===== config.mk =====
export PLATFORM = ihp-sg13g2
export DESIGN_NAME = fetch_pc_unit
export DESIGN_NICKNAME = d
export VERILOG_FILES = /design/src/rtl/legv8_pkg.sv /design/src/rtl/RegisterNbit.sv /design/src/rtl/sat_counter.sv /design/src/rtl/fetch_pc_unit.sv
export SDC_FILE = /design/constraint.sdc
export NUM_CORES = 1
export LEC_CHECK = 0
export BUFFER_PORTS_ARGS = -buffer_cell sg13g2_buf_1
export CAP_MARGIN = 15
export CORE_ASPECT_RATIO = 1.75
export CORE_MARGIN = 22
export CORE_UTILIZATION = 35
export CTS_CLUSTER_SIZE = 7
export DETAILED_ROUTE_END_ITERATION = 8
export GPL_TIMING_DRIVEN = 0
export RECOVER_POWER = 25
export SLEW_MARGIN = 20
export SYNTH_ARGS = -nofsm -noshare
export SYNTH_HDL_FRONTEND = slang
export SYNTH_HIERARCHICAL = 1
export SYNTH_SLANG_ARGS = --single-unit

===== constraint.sdc =====
create_clock -name clock -period 3 [get_ports clock]
set_clock_uncertainty 0.05 [all_clocks]
set_input_delay 0.45 -clock clock [delete_from_list [all_inputs] [get_ports clock]]
set_output_delay 0.45 -clock clock [all_outputs]
set_load 0.02 [all_outputs]

===== src/rtl/legv8_pkg.sv =====
// Shared LEGv8 datapath definitions: PC operation codes, status bit positions
// and small address helpers used by the fetch stage.
package legv8_pkg;

    // PC operation selected by the control word's PS field.
    typedef enum logic [1:0] {
        PS_HOLD = 2'b00,
        PS_INC  = 2'b01,
        PS_REG  = 2'b10,
        PS_REL  = 2'b11
    } ps_e;

    // Bit positions inside the 5-bit status vector.
    localparam int ST_V    = 4;
    localparam int ST_C    = 3;
    localparam int ST_N    = 2;
    localparam int ST_Z    = 1;
    localparam int ST_ZRAW = 0;

    // Instructions are one 32-bit word each.
    localparam logic [63:0] INSN_BYTES = 64'd4;

    // Register-indirect targets are forced onto a word boundary.
    function automatic logic [63:0] align_word(input logic [63:0] addr);
        return addr & ~64'h3;
    endfunction

    // Word offset to byte offset; bits shifted past bit 63 are dropped.
    function automatic logic [63:0] word_to_byte(input logic [63:0] words);
        return words << 2;
    endfunction

endpackage


===== src/rtl/RegisterNbit.sv =====
// Generic N-bit register with synchronous reset and load enable.
module RegisterNbit #(
    parameter int           N         = 64,
    parameter logic [N-1:0] RESET_VAL = '0
) (
    input  logic         clock,
    input  logic         reset,
    input  logic         load,
    input  logic [N-1:0] d,
    output logic [N-1:0] q
);

    logic [N-1:0] q_q;
    logic [N-1:0] q_d;

    // Hold unless load is asserted.
    always_comb begin
        q_d = q_q;
        if (load) begin
            q_d = d;
        end
    end

    // Reset wins over load.
    always_ff @(posedge clock) begin
        if (reset) begin
            q_q <= RESET_VAL;
        end else begin
            q_q <= q_d;
        end
    end

    assign q = q_q;

endmodule


===== src/rtl/sat_counter.sv =====
// Saturating up-counter with synchronous clear and count enable.
module sat_counter #(
    parameter int W = 32
) (
    input  logic         clock,
    input  logic         clear,
    input  logic         enable,
    output logic [W-1:0] count
);

    logic [W-1:0] count_q;
    logic [W-1:0] count_d;

    // Increment on enable, but stick at all-ones instead of wrapping.
    always_comb begin
        count_d = count_q;
        if (enable && (count_q != {W{1'b1}})) begin
            count_d = count_q + {{(W-1){1'b0}}, 1'b1};
        end
    end

    // Clear has priority over counting.
    always_ff @(posedge clock) begin
        if (clear) begin
            count_q <= '0;
        end else begin
            count_q <= count_d;
        end
    end

    assign count = count_q;

endmodule


===== src/rtl/fetch_pc_unit.sv =====
// Fetch stage: program counter, instruction register, status flags and
// debug retire/branch counters feeding the LEGv8 control unit.
import legv8_pkg::*;

module fetch_pc_unit #(
    parameter logic [63:0] RESET_VECTOR = 64'h0,
    parameter int          CNT_W        = 32
) (
    input  logic             clock,
    input  logic             reset,
    input  logic [1:0]       PS,
    input  logic             PCsel,
    input  logic             IL,
    input  logic             SL,
    input  logic [63:0]      constant,
    input  logic [63:0]      reg_a,
    input  logic [3:0]       alu_vcnz,
    output logic [63:0]      imem_addr,
    input  logic [31:0]      imem_data,
    output logic [63:0]      PC,
    output logic [63:0]      pc_plus4,
    output logic [31:0]      I,
    output logic [4:0]       status,
    output logic             pc_fault,
    output logic [CNT_W-1:0] retired,
    output logic [CNT_W-1:0] taken
);

    logic [63:0]        pc_q;
    logic [63:0]        instr_addr_q;
    logic [31:0]        ir_q;
    logic [63:0]        next_pc;
    logic [63:0]        rel_offset;
    logic [ST_V:ST_Z]   flags_q;
    logic [ST_V:ST_Z]   flags_d;
    logic               pc_fault_q;
    logic               pc_fault_d;
    logic               is_taken;
    logic               misaligned;

    // Relative branches are measured from the instruction in I, not from PC,
    // because PC has already moved on by the time the branch is decoded.
    always_comb begin
        rel_offset = 64'd0;
        if (PCsel) begin
            rel_offset = word_to_byte(constant);
        end
    end

    // Next-PC selection by PS.
    always_comb begin
        next_pc = pc_q;
        unique case (ps_e'(PS))
            PS_HOLD: next_pc = pc_q;
            PS_INC:  next_pc = pc_q + INSN_BYTES;
            PS_REG:  next_pc = align_word(reg_a);
            PS_REL:  next_pc = instr_addr_q + rel_offset;
            default: next_pc = pc_q;
        endcase
    end

    // The ROM has a registered read, so it is addressed with the PC that will
    // be current after this edge; its word then arrives together with the PC.
    // During reset it is pinned to the reset vector so the first fetch is valid.
    assign imem_addr = reset ? RESET_VECTOR : next_pc;

    RegisterNbit #(
        .N         (64),
        .RESET_VAL (RESET_VECTOR)
    ) u_pc_reg (
        .clock (clock),
        .reset (reset),
        .load  (1'b1),
        .d     (next_pc),
        .q     (pc_q)
    );

    RegisterNbit #(
        .N         (32),
        .RESET_VAL (32'h0)
    ) u_ir_reg (
        .clock (clock),
        .reset (reset),
        .load  (IL),
        .d     (imem_data),
        .q     (ir_q)
    );

    RegisterNbit #(
        .N         (64),
        .RESET_VAL (64'h0)
    ) u_instr_addr_reg (
        .clock (clock),
        .reset (reset),
        .load  (IL),
        .d     (pc_q),
        .q     (instr_addr_q)
    );

    // Latched flags V,C,N,Z take the ALU flags one bit each when SL is high.
    genvar gi;
    generate
        for (gi = ST_Z; gi <= ST_V; gi++) begin : g_flag
            assign flags_d[gi] = SL ? alu_vcnz[gi-1] : flags_q[gi];
        end
    endgenerate

    // A register-indirect target with low bits set is a software bug; the
    // flag stays up until reset so it can be inspected after the fact.
    assign misaligned = (PS == PS_REG) && (reg_a[1:0] != 2'b00);

    // Sticky fault accumulation.
    always_comb begin
        pc_fault_d = pc_fault_q | misaligned;
    end

    // Status flag and fault registers.
    always_ff @(posedge clock) begin
        if (reset) begin
            flags_q    <= '0;
            pc_fault_q <= 1'b0;
        end else begin
            flags_q    <= flags_d;
            pc_fault_q <= pc_fault_d;
        end
    end

    assign is_taken = (PS == PS_REG) || (PS == PS_REL);

    sat_counter #(
        .W (CNT_W)
    ) u_retired_cnt (
        .clock  (clock),
        .clear  (reset),
        .enable (IL),
        .count  (retired)
    );

    sat_counter #(
        .W (CNT_W)
    ) u_taken_cnt (
        .clock  (clock),
        .clear  (reset),
        .enable (is_taken),
        .count  (taken)
    );

    assign PC       = pc_q;
    assign I        = ir_q;
    assign pc_plus4 = instr_addr_q + INSN_BYTES;
    assign pc_fault = pc_fault_q;

    // Live Z bypasses the latch so CBZ/CBNZ can use this cycle's ALU result.
    assign status[ST_V:ST_Z] = flags_q;
    assign status[ST_ZRAW]   = alu_vcnz[0];

endmodule


# After elaboration in Yosys (flattened, before gate mapping)
# Index checks and enable logic that the tools add are counted.
# totals
regBits	229
word_cells	27
# op_classes
addsub	5
eq_ne	5
muxes	3
n_bitwise	1
n_reduce_logical	6
# ops
cell	n
$pmux W64 S4	1
$add A64 B3 Y64 const B	2
$mux W64	2
$add A32 B1 Y32 const B	2
$add A64 B64 Y64	1
$ne A32 B32 Y1 const B	2
$eq A2 B2 Y1 const B	2
$logic_and A1 B1 Y1	3
$eq A2 B1 Y1 const B	1
$logic_not A2 Y1	1
$reduce_bool A2 Y1	1
$logic_or A1 B1 Y1	1
$or A1 B1 Y1	1

# Longest topological paths before layout
# Gate-level depths: netlist of run 1.
# depth
word_depth	4
mapped_depth	22
depth_no_buf	15

# Cells and area by module
# The synthesis of run 1 kept the hierarchy.
# modules_own_cells
mod	n_inst	cells_per_inst	area_per_inst_um2	seq_area_each_um2
fetch_pc_unit	1	2047	20478.4	244.9
RegisterNbit at u_instr_addr_reg ...	2	278	5606.5	3135.3
sat_counter	2	193	3169.8	1567.6
RegisterNbit at u_ir_reg	1	140	2834.1	1567.6

# Worst setup path after synthesis of run 1
# Ideal clock, no wire load.
# synth_timing
path_type	input -> output
start	input port PCsel
end	output port imem_addr[37]
arrival_time_ps	2643
required_time_ps	2500
setup_slack_ps	-143
stages	18
n_path_buf	13
cell_sequence	buf_4 buf_2 buf_4 buf_4 buf_4 buf_2 buf_4 buf_4 buf_2 buf_4 buf_4 buf_2 buf_2 nand3_1 mux2_1 nand2b_1 mux2_1 nor4_1
# synth_via
elab_chain_cells	4
# synth_lines
element	line_no	source
start: declaration	fetch_pc_unit.sv:12	input logic PCsel,
$mux W64	fetch_pc_unit.sv:45	if (PCsel) begin
$add A64 B64 Y64	fetch_pc_unit.sv:57	PS_REL: next_pc = instr_addr_q + rel_offset;
$pmux W64 S4	fetch_pc_unit.sv:53	unique case (ps_e'(PS))
$mux W64	fetch_pc_unit.sv:65	assign imem_addr = reset ? RESET_VECTOR : next_pc;
end: declaration	fetch_pc_unit.sv:18	output logic [63:0] imem_addr,
# No other way between the ends.

# Final worst setup path of run 1
# layout_timing
start	input port PCsel
end	output port imem_addr[42]
# Same word-level chain as after synthesis.

==> flow_summary.json, run 1 <==
{
  "layout_setup_ws_ns": -0.7321,
  "cts_hold_buffers": 0,
  "drv_cap": 0,
  "status": "finished, violations left",
  "p_total_mw": 9.760,
  "netlist_instances": 3129,
  "cts.clk_slew.worst_paths_ns": 0.02,
  "viasPerCell": 6.289,
  "critPathRequiredTime_ns": 2.50,
  "arrival_ns": 3.23,
  "overflow": 0,
  "cts_buffer_depth": 3,
  "core_area_um2": 115900,
  "routed_wl_mm": 161.5,
  "synthMuxAreaShare": 0.03849,
  "crit_slowest_cell": "nand3_1",
  "cts_tree": "built",
  "dr.pass1.iters": 5,
  "synth_comb_area_leader": "simple AND/OR/NAND/NOR gates",
  "cpMostUsedCell": "buf_16",
  "io_pins": 465,
  "clock-sinks": 229,
  "powerDensity_nw_per_um2": 173.4,
  "grt_pass1_wl_mm": 219.4,
  "crit_type": "input pin to output pin",
  "syn_area_um2": 40870,
  "synth_cell_types": 39,
  "rsz0062_at_grt": "true",
  "antenna_found_initial": 3,
  "die_h_um": 496.0,
  "period_needed_ns": 3.732,
  "start_util": 0.3525,
  "dieWidth_um": 302.3,
  "finalMaxSlewViolations": 0,
  "insertion_delay_ns": 0.29,
  "synth_seq_area_share": 0.2745,
  "timing.fmax_mhz": 267.9,
  "finalSetupViolations": 84,
  "drv_fanout": 0,
  "die_area_um2": 150000,
  "ys_ff_latch": 229,
  "peakVddDrop_uv": 9304,
  "startpoint_type": "input pin",
  "leakagePower_nw": 4092,
  "final_util": 0.4854,
  "hold_path_class": "register to register",
  "final_nets": 4488,
  "synth_xor_area_frac": 0.07140,
  "synth-compound-area-share": 0.1886,
  "port_buffers": 409,
  "detailed_place_hpwl_mm": 128.9,
  "grt_pass1_vias": 25140,
  "worst_setup_path_end_kind": "output pin",
  "slowest_delay_ns": 0.18,
  "drt.antenna.violating_nets": 0,
  "critical-path-top-delay-family": "buffers and inverters",
  "hold_viol": 0,
  "numCtsBuffers": 42,
  "cts_root_buf": "buf_16",
  "htree_levels": 3,
  "dp_worst_setup_slack_ns": -5.826,
  "critPathBufInv": 14,
  "synth_warnings": 8,
  "syn_avg_cell_area_um2": 13.06,
  "nWellTaps": 0,
  "max_slew_margin": 0.7130,
  "row_count": 119,
  "vias": 27190,
  "area_growth_pct": 37.72,
  "routedWlPerCell_um": 37.36,
  "grt_max_degree": 11,
  "drive_gt1_frac": 0.2087,
  "fin_crit_sh": 1.244,
  "drt_first_iter_violations": 2487,
  "path_max_fanout": 8,
  "track_usage": 0.1364,
  "gp_congestion": 0.5938,
  "synth-simple-area-share": 0.3141,
  "tightestPinTransition_ns": 0.7197,
  "violations": "negative setup slack",
  "drc": 0
}
==> metal layers <==
layer   vias up  global-route usage  wire (um)
Metal1    12920                   -          -
Metal2    12550              0.3196      71930
Metal3     1687              0.1995      67340
Metal4       39             0.04225      22100
Metal5        -           0.0001851        165
==> final cells by class <==
cell class | count | area, um^2
plain buffers | 313 | 4257
repair buffers | 959 | 10200
clock inverters | 1 | 7.258
multi-input cells | 2425 | 25990
inverters | 116 | 638.7
clock buffers | 49 | 2223
flip-flops and latches | 229 | 11280
diodes | 1 | 5.443
tie cells | 231 | 1677
fillers | 7079 | 59660
==> flip-flops by register name (all words and copies together), names as in the netlist <==
register,flops
u_taken_cnt/count,32
u_ir_reg/q,32
u_retired_cnt/count,32
flags_q,4
pc_fault,1
u_instr_addr_reg/q,64
u_pc_reg/q,64
==> worst paths after layout <==
kind                                                          start                          end  slack, ns  depth (start not counted)
worst min-delay path                     u_ir_reg/q[0]$_SDFFE_PP0P_   u_ir_reg/q[0]$_SDFFE_PP0P_       0.25                          2
worst min register to register           u_ir_reg/q[0]$_SDFFE_PP0P_   u_ir_reg/q[0]$_SDFFE_PP0P_       0.25                          2
worst max-delay path                                          PCsel                imem_addr[42]      -0.73                         25
worst max register to register  u_instr_addr_reg/q[29]$_SDFFE_PP0P_  u_pc_reg/q[42]$_SDFFE_PP0P_      -0.46                         28
==> what timing repair did <==
action                                  CTS  global route
endpoints found under the setup margin  154           141
pin swaps                               138           204
endpoints found under the hold margin     0             0
setup buffers                           334           178
gates resized for setup                 490           335
==> synth_stat cells <==
master / n / area share
nand2_1: 403 / 0.072
o21ai_1: 242 / 0.054
dfrbpq_1: 229 / 0.27
buf_1: 220 / 0.039
nand2b_1: 197 / 0.044
nor2_1: 194 / 0.034
a21oi_1: 169 / 0.038
a21oi_2: 148 / 0.053
nor2b_1: 137 / 0.030
xnor2_1: 129 / 0.046
nand3_1: 120 / 0.027
inv_1: 116 / 0.015
and2_1: 91 / 0.020
nor3_1: 89 / 0.020
xor2_1: 72 / 0.026
a22oi_1: 68 / 0.018
buf_2: 65 / 0.014
nand4_1: 56 / 0.015
a21o_1: 45 / 0.014
a221oi_1: 36 / 0.013
or2_1: 35 / 0.0078
mux2_1: 30 / 0.013
buf_4: 27 / 0.0096
mux4_1: 27 / 0.025
and3_1: 26 / 0.0081
nor4_1: 26 / 0.0069
buf_8: 23 / 0.013
or3_1: 20 / 0.0062
buf_16: 18 / 0.020
and4_1: 16 / 0.0057
or3_2: 14 / 0.0050
nand3b_1: 12 / 0.0037
or4_1: 7 / 0.0025
tiehi: 6 / 0.0011
nor3_2: 5 / 0.0020
and4_2: 4 / 0.0016
nor4_2: 4 / 0.0021
nand2_2: 2 / 0.00053
and2_2: 1 / 0.00027
==> logic make-up after synthesis <==
family,after synthesis
compound gates,708
xor+xnor,201
buf+inv,469
flops,229
mux,57
other cells,6
simple gates,1459
==> stage by stage <==
stage | hold WS (ns) | cell area (um^2) | instances | TNS (ns)
floorplan | 0.2275 | 42550 | 3354 | 0
global placement | 0.2322 | 45520 | 3763 | -126.89
detailed placement | 0.2398 | 46800 | 3939 | -495.48
CTS | 0.2352 | 54230 | 4282 | -45.50
global route | 0.2322 | 56280 | 4324 | -52.43
finish | 0.2468 | 56280 | 4324 | -33.57
==> worst register-to-register path: cells and delay by family, from the launching register on <==
kind | cells | stage delay [ns]
buffers and inverters | 14 | 1.39
and+or+nand+nor | 9 | 1.14
AOI/OAI and AO/OA | 4 | 0.40
DFF | 1 | 0.18
xor gates and xnor gates | 1 | 0.17
==> cell usage in the layout (no fill, tap or decap), types with 12 or more instances in the layout <==
master,count
nor4_2,17
buf_16,115
nand3_1,120
mux2_1,30
a21oi_1,145
and2_1,86
nor3_1,71
nor4_1,13
mux4_1,27
or2_1,34
buf_2,184
dfrbpq_2,33
or3_1,20
nor2_1,171
tiehi,231
a221oi_1,36
nand4_1,56
xor2_1,72
nor2_2,23
nand3b_1,12
inv_1,112
dfrbpq_1,196
buf_1,852
a22oi_1,68
o21ai_1,242
nor3_2,23
nor2b_2,62
a21oi_2,172
or3_2,14
buf_4,44
and4_1,13
nand2_2,65
nand2b_1,197
buf_8,126
nor2b_1,75
a21o_1,44
and3_1,22
nand2_1,340
xnor2_1,129
==> power by group <==
part           total [mW]  switching (mW)  internal [mW]
sequential           4.34          0.0800           4.26
clock                3.52            1.14           2.37
combinational        1.90            1.04          0.864
(Power assumes the default switching activity.)
==> inputs of run 2 (changes only) <==
--- a/config.mk
+++ b/config.mk
@@ -13,7 +13,6 @@
 export CTS_CLUSTER_SIZE = 7
 export DETAILED_ROUTE_END_ITERATION = 8
 export GPL_TIMING_DRIVEN = 0
-export RECOVER_POWER = 25
 export SLEW_MARGIN = 20
 export SYNTH_ARGS = -nofsm -noshare
 export SYNTH_HDL_FRONTEND = slang
==> flow_summary.json, run 2 (synthesized netlist as in run 1, its figures left out) <==
{
  "final_common_cell": "buf_1",
  "p_total_mw": 9.760,
  "drt.antenna.violating_nets": 0,
  "dr.pass1.iters": 5,
  "dieWidth_um": 302.3,
  "finalSetupViolations": 83,
  "timing.fmax_mhz": 267.0,
  "overflow": 0,
  "tightestPinTransition_ns": 0.6883,
  "cts_root_buf": "buf_16",
  "io_pins": 465,
  "die_h_um": 496.0,
  "port_buffers": 409,
  "critPathRequiredTime_ns": 2.50,
  "die_area_um2": 150000,
  "leakagePower_nw": 4092,
  "finalMaxSlewViolations": 0,
  "cpMostUsedCell": "buf_16",
  "drc": 0,
  "violations": "negative setup slack",
  "status": "finished, violations left",
  "cts.clk_slew.worst_paths_ns": 0.02,
  "slowest_delay_ns": 0.18,
  "period_needed_ns": 3.745,
  "area_growth_pct": 37.73,
  "cts_buffer_depth": 3,
  "viasPerCell": 6.279,
  "cts_tree": "built",
  "fin_crit_sh": 1.248,
  "nWellTaps": 0,
  "arrival_ns": 3.25,
  "start_util": 0.3525,
  "final_util": 0.4855,
  "crit_type": "input pin to output pin",
  "crit_slowest_cell": "nor3_1",
  "drt_first_iter_violations": 2537,
  "path_max_fanout": 8,
  "dr_wl_metal4_mm": 22.11,
  "peakVddDrop_uv": 9389,
  "rsz0062_at_grt": "true",
  "hold_viol": 0,
  "wirelength_metal2_mm": 71.95,
  "clock-sinks": 229,
  "row_count": 119,
  "final_nets": 4488,
  "htree_levels": 3,
  "startpoint_type": "input pin",
  "gp_congestion": 0.5938,
  "hold_path_class": "register to register",
  "track_usage": 0.1364,
  "drv_fanout": 0,
  "detailed_place_hpwl_mm": 128.9,
  "routed_wl_mm": 161.5,
  "layout_common_cells": "852 x buf_1, 340 x nand2_1, 242 x o21ai_1, 231 x tiehi, 197 x nand2b_1",
  "drive_gt1_frac": 0.2096,
  "numCtsBuffers": 42,
  "critical-path-top-delay-family": "buffers and inverters",
  "insertion_delay_ns": 0.29,
  "core_area_um2": 115900,
  "critPathBufInv": 14,
  "max_slew_margin": 0.7255,
  "grt_max_degree": 11,
  "antenna_found_initial": 3,
  "routedWlPerCell_um": 37.35,
  "routed-wl-metal3_mm": 67.08,
  "layout_setup_ws_ns": -0.7452,
  "grt_pass1_vias": 25140,
  "worst_setup_path_end_kind": "output pin",
  "grt_pass1_wl_mm": 219.4,
  "drv_cap": 0,
  "powerDensity_nw_per_um2": 173.4,
  "vias": 27150
}
run 2: cell types whose count changed in the layout (fill, tap and decap cells not counted):
cell and delta:
dfrbpq_2 +4, dfrbpq_1 -4
run 2: path summary, 6_finish.rpt:
check / from / slack, ns / end / cells past startpoint
setup / recovery: PCsel / -0.75 / imem_addr[42] / 25
hold / removal: u_ir_reg/q[0]$_SDFFE_PP0P_ / 0.25 / u_ir_reg/q[0]$_SDFFE_PP0P_ / 2
setup reg to reg: u_instr_addr_reg/q[29]$_SDFFE_PP0P_ / -0.48 / u_pc_reg/q[42]$_SDFFE_PP0P_ / 28
hold reg to reg: u_ir_reg/q[0]$_SDFFE_PP0P_ / 0.25 / u_ir_reg/q[0]$_SDFFE_PP0P_ / 2
run 2: through the flow:
stage | hold WS [ns] | setup slack [ns] | instances | instance area, um^2 | TNS, ns
after global placement | 0.2322 | -1.795 | 3763 | 45520 | -126.89
after floorplan | 0.2275 | 0.004305 | 3354 | 42550 | 0
final | 0.2468 | -0.7452 | 4324 | 56290 | -33.78
after detailed placement | 0.2398 | -5.826 | 3939 | 46800 | -495.48
after CTS | 0.2352 | -0.6902 | 4282 | 54230 | -45.50
after global routing | 0.2322 | -0.9559 | 4324 | 56290 | -52.25
run 2: repair_timing:
action                     4_1_cts  5_1_grt
resized for setup              490      335
pin swaps                      138      204
hold buffers                     0        0
setup buffers                  334      178
setup endpoints to repair      154      141
run 2: cell type report:
cell class	instances	area [um^2]
fill	7075	59660
multi-input combinational	2425	25990
sequential	229	11290
timing repair buffer	959	10200
buffer	313	4257
clock buffer	49	2223
tie	231	1677
inverter	116	638.7
clock inverter	1	7.258
antenna	1	5.443
run 2: layer usage:
metal   part of all wire  global-route usage  up-vias
Metal1                 -                   -    12910
Metal2              0.45              0.3196    12500
Metal3              0.42              0.1995     1679
Metal4              0.14             0.04225       62
Metal5            0.0023           0.0001851        -
run 2: worst reg2reg max path: cells and delay by family (launching register included):
family                    cells  stage delay, ns
and+or+nand+nor               9            1.14
AOI/OAI and AO/OA             4            0.40
xor gates and xnor gates      1            0.17
DFF                           1            0.18
buffers and inverters        14            1.37
run 2: where the power goes:
part	switching, mW	internal [mW]	total [mW]
logic	1.04	0.863	1.90
registers	0.0801	4.26	4.34
clock network	1.14	2.37	3.52
total	2.26	7.50	9.76
==> inputs of run 3 (changes only) <==
==> constraint.sdc (replaced) <==
create_clock -name clock -period 3 [get_ports clock]
set_clock_uncertainty 0.05 [all_clocks]
set_input_delay 0.45 -clock clock [delete_from_list [all_inputs] [get_ports clock]]
set_output_delay 0.45 -clock clock [all_outputs]
set_load 0.05 [all_outputs]
==> flow_summary.json, run 3 (synthesized netlist as in run 1, its figures left out) <==
{
  "clock-sinks": 229,
  "drive_gt1_frac": 0.2007,
  "final_common_cell": "buf_1",
  "routed_wl_mm": 161.4,
  "critPathRequiredTime_ns": 2.50,
  "max_slew_margin": 0.6825,
  "die_area_um2": 150000,
  "grt_pass1_vias": 25500,
  "numCtsBuffers": 42,
  "grt_max_degree": 11,
  "peakVddDrop_uv": 15580,
  "htree_levels": 3,
  "drv_fanout": 0,
  "antenna_cells": 0,
  "fin_crit_sh": 1.276,
  "path_max_fanout": 8,
  "nWellTaps": 0,
  "tightestPinTransition_ns": 0.7961,
  "cts_hold_buffers": 0,
  "cts.clk_slew.worst_paths_ns": 0.02,
  "detailed_place_hpwl_mm": 127.4,
  "cts_tree": "built",
  "worst_setup_path_end_kind": "output pin",
  "gp_congestion": 0.5864,
  "dr.pass1.iters": 5,
  "status": "finished, violations left",
  "arrival_ns": 3.33,
  "io_pins": 465,
  "final_nets": 4508,
  "routedWlPerCell_um": 37.05,
  "powerDensity_nw_per_um2": 176.8,
  "die_h_um": 496.0,
  "hold_viol": 0,
  "overflow": 0,
  "dieWidth_um": 302.3,
  "dp_worst_setup_slack_ns": -5.082,
  "start_util": 0.3525,
  "nFillCells": 7016,
  "drc": 0,
  "antenna_found_initial": 0,
  "viasPerCell": 6.309,
  "drv_cap": 0,
  "track_usage": 0.1371,
  "period_needed_ns": 3.829,
  "final_util": 0.4884,
  "startpoint_type": "input pin",
  "cts_root_buf": "buf_16",
  "vias": 27480,
  "cts_buffer_depth": 3,
  "crit_type": "input pin to output pin",
  "insertion_delay_ns": 0.29,
  "violations": "negative setup slack",
  "port_buffers": 409,
  "area_growth_pct": 38.55,
  "layout_setup_ws_ns": -0.8292,
  "finalMaxSlewViolations": 0,
  "timing.fmax_mhz": 261.2,
  "row_count": 119,
  "grt_pass1_wl_mm": 220.6,
  "hold_path_class": "register to register",
  "drt.antenna.violating_nets": 0,
  "leakagePower_nw": 4091,
  "drt_first_iter_violations": 2325,
  "core_area_um2": 115900,
  "rsz0062_at_grt": "true",
  "finalSetupViolations": 85,
  "layout_common_cells": "901 x buf_1, 359 x nand2_1, 242 x o21ai_1, 231 x tiehi, 197 x nand2b_1"
}
[run 3: cell types whose count changed in the layout (fill, tap and decap cells not counted), moves of 10 or more]
| cell | change |
|---|---|
| buf_2 | -46 |
| buf_4 | +10 |
| buf_1 | +49 |
| nand2_1 | +19 |
| buf_8 | +25 |
| nand2_2 | -19 |
[run 3: worst paths after layout]
kind                            cells after the start                           startpoint                     endpoint  slack (ns)
worst max-delay path                               22                         constant[21]                imem_addr[61]       -0.83
worst min-delay path                                2           u_ir_reg/q[6]$_SDFFE_PP0P_   u_ir_reg/q[6]$_SDFFE_PP0P_        0.26
worst max register to register                     32  u_instr_addr_reg/q[22]$_SDFFE_PP0P_  u_pc_reg/q[47]$_SDFFE_PP0P_       -0.73
worst min register to register                      2           u_ir_reg/q[6]$_SDFFE_PP0P_   u_ir_reg/q[6]$_SDFFE_PP0P_        0.26
[run 3: stage by stage]
step | instance area [um^2] | TNS, ns | cells | hold slack [ns] | total power, mW
5_1_grt | 56620 | -48.60 | 4355 | 0.2169 | 10.27
3_5_place_dp | 47260 | -421.44 | 3939 | 0.2457 | 6.002
4_1_cts | 55830 | -34.13 | 4344 | 0.2224 | 9.927
3_3_place_gp | 45980 | -77.14 | 3763 | 0.2302 | 5.914
6_report | 56620 | -36.15 | 4355 | 0.2561 | 10.01
2_1_floorplan | 43010 | -0.9824 | 3354 | 0.2275 | 5.451
[run 3: final cells by class]
cell class	count	area, um^2	share of cell area
repair buffers	975	10220	0.1805
clock buffers	61	2310	0.04079
tie cells	231	1677	0.02961
inverters	116	638.7	0.01128
multi-input cells	2425	25920	0.4578
plain buffers	317	4551	0.08036
clock inverters	1	7.258	0.0001282
flip-flops and latches	229	11300	0.1995
[run 3: power by group]
part | switching [mW] | total, mW | internal, mW
clock network | 1.18 | 3.60 | 2.42
registers | 0.0768 | 4.34 | 4.26
logic | 1.19 | 2.07 | 0.881
total | 2.44 | 10.0 | 7.56
[run 3: routing by layer]
metal	GRT usage	routed length [um]
Metal3	0.1936	64980
Metal5	0.0003933	429
Metal4	0.05133	24190
Metal2	0.3209	71770
[run 3: worst max-delay path, stage by stage]
cell	delay, ns
buf_16	0.05
buf_4	0.10
xor2_1	0.13
a22oi_1	0.08
o21ai_1	0.13
buf_2	0.12
nand4_1	0.17
buf_1	0.11
nand3b_1	0.18
buf_2	0.13
a221oi_1	0.40
buf_2	0.22
o21ai_1	0.10
buf_2	0.11
buf_2	0.08
nand3_1	0.04
a221oi_1	0.12
nand2b_1	0.12
a221oi_1	0.17
buf_1	0.11
a21oi_2	0.07
buf_8	0.13
[run 3: timing repair]
action / CTS / global route
resized for setup: 647 / 130
pin swaps: 178 / 124
setup buffers: 402 / 92
setup endpoints to repair: 164 / 118
